### src/rtl/demlen_4bit_mod10.sv
// demlen_4bit_mod10 -- free-running modulo-MODULUS up counter with
// terminal-count decode. Any out-of-range count returns to zero on the next
// edge. Optional seven-segment decode of the count is enabled by defining
// the macro DEMLEN_SEG7_EN, which adds the SEG output.
module demlen_4bit_mod10 #(
  parameter int MODULUS = 10,
  parameter int WIDTH   = 4
) (
  input  logic             Clk,
  input  logic             RST,
  output logic [WIDTH-1:0] OUT,
`ifdef DEMLEN_SEG7_EN
  output logic [6:0]       SEG,
`endif
  output logic             TC
);

  // Last legal count; anything at or above it wraps to zero.
  localparam logic [WIDTH-1:0] LAST = WIDTH'(MODULUS - 1);

  logic [WIDTH-1:0] cnt_p0;

  // Count register: async clear, otherwise increment below LAST and wrap at
  // or above LAST, which also recovers from illegal states in one edge.
  always_ff @(posedge Clk or negedge RST) begin
    if (!RST) begin
      cnt_p0 <= '0;
    end else if (cnt_p0 < LAST) begin
      cnt_p0 <= cnt_p0 + WIDTH'(1);
    end else begin
      cnt_p0 <= '0;
    end
  end

  assign OUT = cnt_p0;

  // Terminal count decoded from the registered value; illegal states never
  // match LAST, so TC stays low there.
  always_comb begin
    TC = (cnt_p0 == LAST);
  end

`ifdef DEMLEN_SEG7_EN
  // Hex glyph lookup, segments ordered {g,f,e,d,c,b,a}, active high.
  function automatic logic [6:0] seg7(input logic [3:0] v);
    logic [6:0] s;
    case (v)
      4'h0: s = 7'b0111111;
      4'h1: s = 7'b0000110;
      4'h2: s = 7'b1011011;
      4'h3: s = 7'b1001111;
      4'h4: s = 7'b1100110;
      4'h5: s = 7'b1101101;
      4'h6: s = 7'b1111101;
      4'h7: s = 7'b0000111;
      4'h8: s = 7'b1111111;
      4'h9: s = 7'b1101111;
      4'hA: s = 7'b1110111;
      4'hB: s = 7'b1111100;
      4'hC: s = 7'b0111001;
      4'hD: s = 7'b1011110;
      4'hE: s = 7'b1111001;
      default: s = 7'b1110001;
    endcase
    return s;
  endfunction

  logic [3:0] seg_idx;

  // Segment drive follows the count directly; a cleared count shows "0".
  always_comb begin
    seg_idx = 4'(cnt_p0);
    SEG     = seg7(seg_idx);
  end
`endif

endmodule

### config.mk
export PLATFORM = asap7
export DESIGN_NAME = demlen_4bit_mod10
export DESIGN_NICKNAME = d
export VERILOG_FILES = /design/src/rtl/demlen_4bit_mod10.sv
export SDC_FILE = /design/constraint.sdc
export NUM_CORES = 1
export LEC_CHECK = 0
export ABC_AREA = 1
export BUFFER_PORTS_ARGS = -buffer_cell BUFx2_ASAP7_75t_R
export CORE_AREA = 1 1 5.1 5.3
export CORNER = TC
export DETAILED_ROUTE_END_ITERATION = 7
export DIE_AREA = 0 0 6.1 6.3
export PLACE_DENSITY = 0.45
export SYNTH_ARGS = -nofsm -noshare
export SYNTH_HDL_FRONTEND = slang
export SYNTH_SLANG_ARGS = --single-unit
export TNS_END_PERCENT = 1
### constraint.sdc
# times in ps, capacitances in fF
create_clock -name Clk -period 195 [get_ports Clk]
set_input_delay 9.75 -clock Clk [delete_from_list [all_inputs] [get_ports Clk]]
set_output_delay 9.75 -clock Clk [all_outputs]
set_load 0.5 [all_outputs]
# After elaboration in Yosys (flattened, before gate mapping)
# Index checks and enable logic that the tools add are counted.
# word_totals
output_inout_bits,5
ff_bits,4
elab_cells,5
in_bits,2
# classes
eq_ne,1
n_addsub,1
muxes,1
order_cmp,1
# op_table
operator,count
4-bit by 1-bit adder with 4-bit output (second input constant),1
4-bit == test (second input constant),1
4-bit less-than comparator (second input constant),1
4-bit two-way mux,1

# Depth between registers and ports, before layout
# Gate-level depths: netlist of run 1.
# logic_depth
word_depth,2
mapped_depth,4
depth_no_buf,4

# Worst setup path before layout of run 1
# Ideal clock, no wire load.
# synth_path
kind,flip-flop to flip-flop
start,reg cnt_p0[0] (netlist: OUT[0])
end,reg cnt_p0[3] (netlist: OUT[3])
arrival_ps,132.6
path_slack_ps,41.7
n_path_buf,0
setup_time_ps,20.8
period_less_slack_ps,153.3
stages_incl_launch_ff,4
required_time_ps,174.2
path_cell_list,DFFASRHQNx1 -> NOR2x1 -> NAND2x1 -> NAND2x2
# synth_via
elab_chain_cells,2
elab_cells_between_ends,3
cone_classes,add/sub: 1; order compare: 1; mux: 1
# synth_lines
item,line_no,source
from (decl),21,logic [WIDTH-1:0] cnt_p0;
from (signal assigned),29,cnt_p0 <= cnt_p0 + WIDTH'(1);
4-bit by 1-bit adder with 4-bit output / 4-bit less-than comparator (equally long branches),"29, 28",
4-bit two-way mux *,28,end else if (cnt_p0 < LAST) begin
# Every way passes the cells marked *; elsewhere a longest branch is shown, timed or not.

# Worst setup path after layout of run 1
# layout_path
start,reg cnt_p0[0] (netlist: OUT[0])
end,out TC
# layout_via
elab_chain_cells,1
# layout_lines
item,line_no,source
4-bit == test,40,TC = (cnt_p0 == LAST);
to (decl),15,output logic TC
# No other way between the ends.

==> results of run 1 <==
## cells by family after synthesis
| family | count (synthesis) |
|---|---|
| buffers and inverters | 4 |
| AO/OA/AOI/OAI | 3 |
| other | 1 |
| AND/OR/NAND/NOR | 11 |
| flip-flops | 4 |
## critical path, stage by stage (launching register included)
cell and delay, ps:
DFFASRHQNx1 73, INVx2 15, AND4x2 34, BUFx2 18
## through the flow
step / std cells / utilization (%) / hold WS (ps) / power, mW
6_report: 76 / 35.7 / 15.3 / 0.0438
4_1_cts: 68 / 31.5 / 14.5 / 0.0442
3_5_place_dp: 62 / 28.8 / 4.69 / 0.0191
5_1_grt: 76 / 35.7 / 15.4 / 0.0458
2_1_floorplan: 26 / - / -11.4 / 0.0184
3_3_place_gp: 62 / 28.8 / 4.49 / 0.0191
## per-layer routing
layer,share of wire [%],wire length (um)
M2,32,20
M3,56,35
M4,4.8,3
M5,6.3,4
M6,0,0
M7,0,0
## cells in the final DEF (no fill, tap or decap), types with 2 or more instances in the layout
cell	netlist	layout
AND2x2	2	2
BUFx2	0	12
BUFx3	0	8
DFFASRHQNx1	4	4
NAND2x1	3	3
NOR2x1	3	3
TIEHIx1	1	4
## worst paths after layout
path,start,endpoint,slack (ps),depth (start not counted)
setup / recovery,OUT[0],TC,10,3
hold / removal,RST,OUT[0],15,4
setup reg to reg,OUT[0],OUT[3],18,4
hold reg to reg,OUT[2],OUT[0],83,1
max in group asynchronous,RST,OUT[1],164,4
min in group Clk,OUT[2],OUT[0],83,1
## repair_timing
item	CTS	global route
setup buffers	0	8
endpoints found under the hold margin	4	0
endpoints found under the setup margin	0	1
hold buffers	3	0
## cell type report
| class | instances | area share, % |
|---|---|---|
| inverters | 4 | 4.73 |
| multi-input cells | 14 | 24.6 |
| clock buffers | 3 | 3.73 |
| well taps | 30 | 14.9 |
| repair buffers | 17 | 23.1 |
| tie cells | 4 | 2.99 |
| flip-flops and latches | 4 | 25.9 |
## power groups by stage
stage          Sequential [mW]  Combinational [mW]  Clock, mW
4_1_cts                 0.0176             0.00224     0.0244
5_1_grt                 0.0175             0.00243     0.0258
2_1_floorplan           0.0178            0.000545          0
3_3_place_gp            0.0178             0.00123          0
3_5_place_dp            0.0178             0.00125          0
6_report                0.0176             0.00228     0.0240
==> metrics.md, run 1 <==
| Metric | Value |
|---|---|
| Status | `completed` |
| Worst Hold Class | `primary input to async pin` |
| Routed WL | `63 um` |
| Fill count | `96` |
| Fin crit share | `94.9%` |
| Largest net degree at the start of global routing | `6` |
| Full die area | `38.4 um^2` |
| Pre-CTS setup slack | `31.7 ps` |
| Seq/Total Area, Yosys | `46.2%` |
| RePlAce Congestion | `0.457` |
| H-tree depth | `1` |
| Net Sw Power | `0.00980 mW` |
| Compound-Gate Fraction of Synth Area | `9.78%` |
| Ys async rst share | `100%` |
| Slew headroom | `83.3%` |
| Area Growth Syn to Fin | `78.7%` |
| Starting DRT DRC Count | `10` |
| Mapped Avg Cell Area | `0.143 um^2` |
| P_int | `0.0340 mW` |
| DRT antenna net count | `0` |
| Total negative slack | `0 ps` |
| RSZ-0062 raised after global routing | `no` |
| Row cnt | `15` |
| Sequential Power Share | `40.1%` |
| Post-Synthesis Cells | `23` |
| Chip Width | `6.10 um` |
| VDD IR max | `3080 uV` |
| DP Wirelength | `51.4 um` |
| Number of synthesis warnings | `1` |
| Number of flip-flops in the largest register | `4` |
| Pwr dens | `7480 nW/um^2` |
| Setup WS post-layout | `10.0 ps` |
| Top_reg_cell synth | `DFFASRHQNx1` |
| Clock Power Share | `54.7%` |
| Final Cell Area | `5.86 um^2` |
| Share of cells above drive strength 1 | `58.7%` |
| Worst Setup Start Kind | `flop` |
| Sw Ratio | `22.4%` |
| Count leader, synth | `DFFASRHQNx1` |
| CP max FO | `5` |
| Finish-stage setup viols | `0` |
| Critical path arrival | `175 ps` |
| N_diodes | `0` |
| Largest family of logic cells by synthesized area | `simple AND/OR/NAND/NOR gates` |
| Period minus WS final | `185 ps` |
| Die height | `6.30 um` |
| CTS tree | `done` |
| Setup CP Type | `flop to primary output` |
| Clk pin slew, worst setup/hold paths | `9 ps` |
| Clk buf depth | `2` |
| M2 usage | `3.39%` |
| WP data required | `185 ps` |
| Hold Vio Cnt, Final | `0` |
| GRT Util Overall | `2.08%` |
| GRT M3 Usage | `4.48%` |
| Top post-synthesis cells by area | `DFFASRHQNx1 46%, NAND2x1 8.0%, NOR2x1 8.0%` |
| First-pass iteration count of the detailed router | `2` |
| Total area of sequential cells | `1.52 um^2` |
| GRT overflow | `0` |
| Wire per inst | `0.829 um` |
| Vias in the first global route | `265` |
| Post-synth top cells | `4 x DFFASRHQNx1, 3 x NAND2x1, 3 x NOR2x1, 2 x AND2x2` |
| First-pass GRT wire length | `101 um` |
| Max frequency | `5410 MHz` |
| Resized cells post-CTS | `0` |
| Nets | `50` |
| Worst-Margin Slew | `53.3 ps` |
| Cell accounting for the most synthesized area | `DFFASRHQNx1` |
| Endpoint class of the critical path | `primary output` |
| Simple-Gate Fraction of Synth Area | `34.2%` |
| Placed cell area | `4.72 um^2` |
| Root buffer cell | `BUFx2` |
| Clock skew | `1.13 ps` |
| Leak | `5.82 nW` |
| Io pins | `7` |
| Num Clock Sinks | `4` |
| Adder-cell share of the synthesized area | `0%` |
| Via/cell ratio | `3.59` |
| TritonCTS buffer count | `3` |
| Multi-input gate area | `1.44 um^2` |
| Xor/xnor cell area share of the yosys netlist | `0%` |
| Worst-Skew Late Latency | `33 ps` |
| DRC | `0` |
| Comb pwr share | `5.2%` |
| PortBufs | `6` |
| M4 Use GR | `0.229%` |
| Via count | `273` |
| Slew Viols, Final | `0` |
| Core area | `16.4 um^2` |
| Initial core utilization | `20.0%` |
| Max cap viols | `0` |
| Cell variety after synth | `15` |
| Gr busiest metal | `M3` |
| Synthesized area | `3.28 um^2` |
| Yosys top cell area share | `46.2%` |
| Yosys reg bits | `4` |
Note: power is estimated with default switching activity, not from simulation.
==> inputs of run 2 (changes only) <==
Settings changed: CORE_AREA 1 1 5.1 5.3 to 0.8 0.8 4.9 5.1, CTS_BUF_LIST set to BUFx4_ASAP7_75t_R BUFx8_ASAP7_75t_R, DIE_AREA 0 0 6.1 6.3 to 0 0 5.7 5.9.
==> run 2 against run 1 <==
Register-to-register slack improved by 8 ps. Clock skew fell by 0.45 ps. Count of clock-buffer cells in the layout did not move. Non-clock buffer count fell by 3. Critical endpoint unchanged.
==> metrics.md, run 2 (same netlist as run 1, synthesis figures left out) <==
| Metric | Value |
|---|---|
| Status | `completed` |
| Worst-Skew Late Latency | `44 ps (+11 ps)` |
| Wire per inst | `0.863 um (+4.1%)` |
| RePlAce Congestion | `0.458 (+0.22%)` |
| Slew Viols, Final | `0 (unchanged)` |
| Io pins | `7 (unchanged)` |
| Resized cells post-CTS | `0 (unchanged)` |
| Endpoint class of the critical path | `primary output` |
| Root buffer cell | `BUFx4` |
| DRC | `0 (unchanged)` |
| PortBufs | `6 (unchanged)` |
| Core area | `16.4 um^2 (unchanged)` |
| Via/cell ratio | `3.89 (+8.3%)` |
| Clock Power Share | `64.6% (+9.9 points)` |
| Row cnt | `15 (unchanged)` |
| Chip Width | `5.70 um (-6.6%)` |
| DRT antenna net count | `0 (unchanged)` |
| Hold Vio Cnt, Final | `0 (unchanged)` |
| Num Clock Sinks | `4 (unchanged)` |
| Finish-stage setup viols | `0 (unchanged)` |
| DP Wirelength | `43.8 um (-15%)` |
| Initial core utilization | `20.0% (unchanged)` |
| Period minus WS final | `186 ps (+0.989 ps)` |
| Finished Layout Cells | `73 (-3.9%)` |
| Worst Hold Class | `primary input to async pin` |
| Worst Setup Start Kind | `flop` |
| Overall Power | `0.0561 mW (+28%)` |
| Most common cell after layout, fill and taps aside | `BUFx2` |
| Multi-input gate area | `1.44 um^2 (unchanged)` |
| Worst flop-to-flop path startpoint | `OUT[2]` |
| Commonest non-fill, non-tap cells in the layout | `9 x BUFx2, 4 x DFFASRHQNx1, 4 x TIEHIx1, 4 x BUFx3` |
| Largest net degree at the start of global routing | `6 (unchanged)` |
| Slew headroom | `82.9% (-0.41 points)` |
| CTS tree | `done` |
| Die height | `5.90 um (-6.3%)` |
| Hold_ws | `4.71 ps (-10.6 ps)` |
| Comb pwr share | `4.1% (-1.1 points)` |
| Sequential Power Share | `31.3% (-8.8 points)` |
| Worst-Margin Slew | `54.6 ps (+1.30 ps)` |
| Fill count | `89 (-7.3%)` |
| Routed WL | `63 um (unchanged)` |
| Full die area | `33.6 um^2 (-12%)` |
| Clk pin slew, worst setup/hold paths | `10 ps (about the same)` |
| First-pass iteration count of the detailed router | `2 (unchanged)` |
| VDD IR max | `4330 uV (+41%)` |
| WP data required | `185 ps (about the same)` |
| H-tree depth | `1 (unchanged)` |
| CP max FO | `5 (unchanged)` |
| GRT overflow | `0 (unchanged)` |
| Fin crit share | `95.4% (+0.51 points)` |
| N_diodes | `0 (unchanged)` |
| Sw Ratio | `18.2% (-4.1 points)` |
| Setup WS post-layout | `9.02 ps (-0.989 ps)` |
| R2R cell count | `5 (+1)` |
| Vias in the first global route | `290 (+9.4%)` |
| Leak | `5.57 nW (-4.4%)` |
| Share of cells above drive strength 1 | `55.8% (-2.9 points)` |
| Area Growth Syn to Fin | `75.1%` |
| Dpl cells | `62 (unchanged)` |
| Nets | `47 (-6.0%)` |
| Clock skew | `0.682 ps (-0.447 ps)` |
| Setup CP Type | `flop to primary output` |
| TritonCTS buffer count | `3 (unchanged)` |
| Pre-CTS setup slack | `34.8 ps (+3.06 ps)` |
| Max cap viols | `0 (unchanged)` |
| Critical path arrival | `176 ps (about the same)` |
| Number of flip-flops in the largest register | `4 (unchanged)` |
| First-pass GRT wire length | `119 um (+18%)` |
| RSZ-0062 raised after global routing | `no` |
| P_int | `0.0458 mW (+35%)` |
| Max frequency | `5380 MHz (-0.53%)` |
| GRT Util Overall | `2.87% (+0.79 points)` |
| Via count | `284 (+4.0%)` |
| Reg2reg end | `OUT[3]` |
| Clk buf depth | `2 (unchanged)` |
| Pwr dens | `9760 nW/um^2 (+30%)` |
| Total area of sequential cells | `1.52 um^2 (unchanged)` |
| Starting DRT DRC Count | `6 (-4)` |
| Setup slack, reg-to-reg | `26 ps (+8 ps)` |
| Total negative slack | `0 ps (unchanged)` |
| Net Sw Power | `0.0102 mW (+4.4%)` |
run 2: cell types whose count changed in the layout (fill, tap and decap cells not counted), sizes merged:
cell / previous run / this run
BUF: 20 / 17
run 2: layer usage:
metal | track usage, % | routed length [um]
M3 | 5.82 | 32
M5 | 1.71 | 5
M6 | 0 | 0
M4 | 1.60 | 5
M7 | 0 | 0
M2 | 4.99 | 19
run 2: area by class of cell:
cell class | count | share of cell area, %
timing repair buffer | 14 | 20.1
sequential | 4 | 26.4
tie | 4 | 3.05
inverter | 4 | 4.82
clock buffer | 3 | 5.33
tap | 30 | 15.2
multi-input combinational | 14 | 25.1
run 2: worst max path at each step:
stage / from / end / slack, ps / depth (start not counted)
after floorplan: OUT[0] / OUT[3] / 42 / 3
after global placement: OUT[2] / OUT[3] / 34 / 4
after detailed placement: OUT[0] / OUT[3] / 35 / 3
after CTS: OUT[1] / TC / 9 / 2
after global routing: OUT[1] / TC / 4 / 2
final: OUT[1] / TC / 9 / 2
run 2: per-stage QoR:
stage / utilization [%] / area, um^2
2_1_floorplan: - / 3.41
3_3_place_gp: 28.8 / 4.72
3_5_place_dp: 28.8 / 4.72
4_1_cts: 35.0 / 5.74
5_1_grt: 35.0 / 5.74
6_report: 35.0 / 5.74
run 2: critical path, cell delays in order, from the launching register on:
cell and delay [ps]:
DFFASRHQNx1 74, AND4x2 40, BUFx2 18
run 2: power groups by stage:
stage / logic, mW / registers [mW] / clock network, mW
after global routing: 0.00246 / 0.0175 / 0.0380
after detailed placement: 0.00126 / 0.0178 / 0
after CTS: 0.00224 / 0.0175 / 0.0365
after global placement: 0.00124 / 0.0178 / 0
after floorplan: 0.000545 / 0.0178 / 0
final: 0.00228 / 0.0175 / 0.0362
run 2: repair_timing:
action | in CTS | in global routing
setup buffers | 5 | 0
setup endpoints to repair | 1 | 0
hold buffers | 3 | 0
endpoints found under the hold margin | 4 | 0
==> inputs of run 3 (changes only) <==
Settings changed: PLACE_DENSITY 0.45 to not set.
==> run 3 against run 2 <==
Cell area did not move. Setup slack better by 1.8 ps. First-iteration DRC count fell by 100%. Total power up 0.14%. Register-to-register slack improved by 4 ps. Critical path depth is the same. Highest routed layer unchanged.
==> metrics.md, run 3 (same netlist as run 1, synthesis figures left out) <==
| Metric | Value |
|---|---|
| Status | `completed` |
| Leak | `5.57 nW (unchanged)` |
| Sequential Power Share | `31.2% (about the same)` |
| Num Clock Sinks | `4 (unchanged)` |
| Setup CP Type | `flop to primary output` |
| Worst-Margin Slew | `51.2 ps (-3.45 ps)` |
| Worst Hold Class | `primary input to async pin` |
| WP data required | `185 ps (about the same)` |
| Resized cells post-CTS | `0 (unchanged)` |
| Finished Layout Cells | `73 (unchanged)` |
| Via/cell ratio | `3.52 (-9.5%)` |
| Wire per inst | `0.795 um (-7.9%)` |
| Routed WL | `58 um (-7.9%)` |
| H-tree depth | `1 (unchanged)` |
| Initial core utilization | `20.0% (unchanged)` |
| Clk buf depth | `2 (unchanged)` |
| Chip Width | `5.70 um (unchanged)` |
| Max cap viols | `0 (unchanged)` |
| CP max FO | `5 (unchanged)` |
| Finish-stage setup viols | `0 (unchanged)` |
| DRC | `0 (unchanged)` |
| Sw Ratio | `18.4% (+0.11 points)` |
| Clk pin slew, worst setup/hold paths | `10 ps (about the same)` |
| Dpl cells | `62 (unchanged)` |
| Fin crit share | `94.5% (-0.92 points)` |
| Total negative slack | `0 ps (unchanged)` |
| Endpoint class of the critical path | `primary output` |
| Net Sw Power | `0.0103 mW (+0.76%)` |
| RePlAce Congestion | `0.458 (unchanged)` |
| Largest net degree at the start of global routing | `6 (unchanged)` |
| Starting DRT DRC Count | `0 (-6)` |
| DRT antenna net count | `0 (unchanged)` |
| DP Wirelength | `42.9 um (-2.1%)` |
| First-pass iteration count of the detailed router | `1 (-1)` |
| Final core occ | `35.0% (unchanged)` |
| Clock Power Share | `64.7% (about the same)` |
| First-pass GRT wire length | `108 um (-9.2%)` |
| VDD IR max | `1150 uV (-73%)` |
| Top routing layer used | `M5` |
| TritonCTS buffer count | `3 (unchanged)` |
| Clock skew | `0.800 ps (+0.118 ps)` |
| Vias in the first global route | `256 (-12%)` |
| Area Growth Syn to Fin | `75.1% (unchanged)` |
| Worst Setup Start Kind | `flop` |
| GRT Util Overall | `2.69% (-0.18 points)` |
| Number of flip-flops in the largest register | `4 (unchanged)` |
| Commonest non-fill, non-tap cells in the layout | `9 x BUFx2, 4 x DFFASRHQNx1, 4 x TIEHIx1, 4 x BUFx3` |
| CTS tree | `done` |
| Hold Vio Cnt, Final | `0 (unchanged)` |
| Row cnt | `15 (unchanged)` |
| RSZ-0062 raised after global routing | `no` |
| M3 wire length | `24 um (-25%)` |
| Comb pwr share | `4.0% (about the same)` |
| Slew headroom | `84.0% (+1.1 points)` |
| GRT overflow | `0 (unchanged)` |
| N_diodes | `0 (unchanged)` |
| Pwr dens | `9770 nW/um^2 (+0.14%)` |
| Full die area | `33.6 um^2 (unchanged)` |
| DR WL M4 | `5 um (unchanged)` |
| Root buffer cell | `BUFx4` |
| Io pins | `7 (unchanged)` |
| Critical path arrival | `174 ps (-2 ps)` |
| Worst-Skew Late Latency | `44 ps (about the same)` |
| Core area | `16.4 um^2 (unchanged)` |
| Via count | `257 (-9.5%)` |
| Die height | `5.90 um (unchanged)` |
| Max frequency | `5430 MHz (+0.97%)` |
| Share of cells above drive strength 1 | `55.8% (unchanged)` |
| Most common cell after layout, fill and taps aside | `BUFx2` |
| Slew Viols, Final | `0 (unchanged)` |
| P_int | `0.0458 mW (about the same)` |
| Nets | `47 (unchanged)` |
| Period minus WS final | `184 ps (-1.79 ps)` |
| M2 WL | `26 um (+37%)` |
| PortBufs | `6 (unchanged)` |
## run 3: path summary, 6_finish.rpt
path / start / endpoint / slack [ps] / cells after the start
max: OUT[1] / TC / 11 / 2
min: RST / OUT[0] / 4 / 4
max reg2reg: OUT[0] / OUT[3] / 30 / 4
min reg2reg: OUT[1] / OUT[2] / 85 / 2
max in group asynchronous: RST / OUT[3] / 176 / 4
min in group Clk: OUT[1] / OUT[2] / 85 / 2
## run 3: layout make-up
class,count,area (um^2)
clock buffers,3,0.306
multi-input cells,14,1.44
well taps,30,0.875
inverters,4,0.277
repair buffers,14,1.15
tie cells,4,0.175
flip-flops and latches,4,1.52
fillers,93,10.7
## run 3: timing repair
item,CTS,global route
setup buffers,5,0
hold buffers,3,0
hold endpoints to repair,4,0
endpoints found under the setup margin,1,0
## run 3: per-layer routing
layer,vias to the layer above,GRT usage [%]
M3,12,4.34
M6,0,0
M5,0,1.97
M4,4,1.48
M1,106,-
M7,-,0
M2,135,5.65
## run 3: worst max-delay path, cell delays in order (launching register included)
cell         delay, ps
DFFASRHQNx1         73
AND4x2              40
BUFx2               18
## run 3: stage by stage
step	power (mW)	instance area (um^2)	worst slack (ps)	hold WS (ps)
after floorplan	0.0184	3.41	41.7	-11.4
after CTS	0.0567	5.74	10.4	3.51
after detailed placement	0.0191	4.72	32.5	4.66
after global placement	0.0191	4.72	34.2	4.45
final	0.0561	5.74	10.8	4.41
after global routing	0.0587	5.74	5.00	5.81
## run 3: power groups by stage
stage | Clock (mW) | Sequential (mW) | Combinational, mW
after floorplan | 0 | 0.0178 | 0.000545
after global placement | 0 | 0.0178 | 0.00123
after detailed placement | 0 | 0.0178 | 0.00125
after CTS | 0.0369 | 0.0175 | 0.00222
after global routing | 0.0387 | 0.0175 | 0.00249
final | 0.0363 | 0.0175 | 0.00227
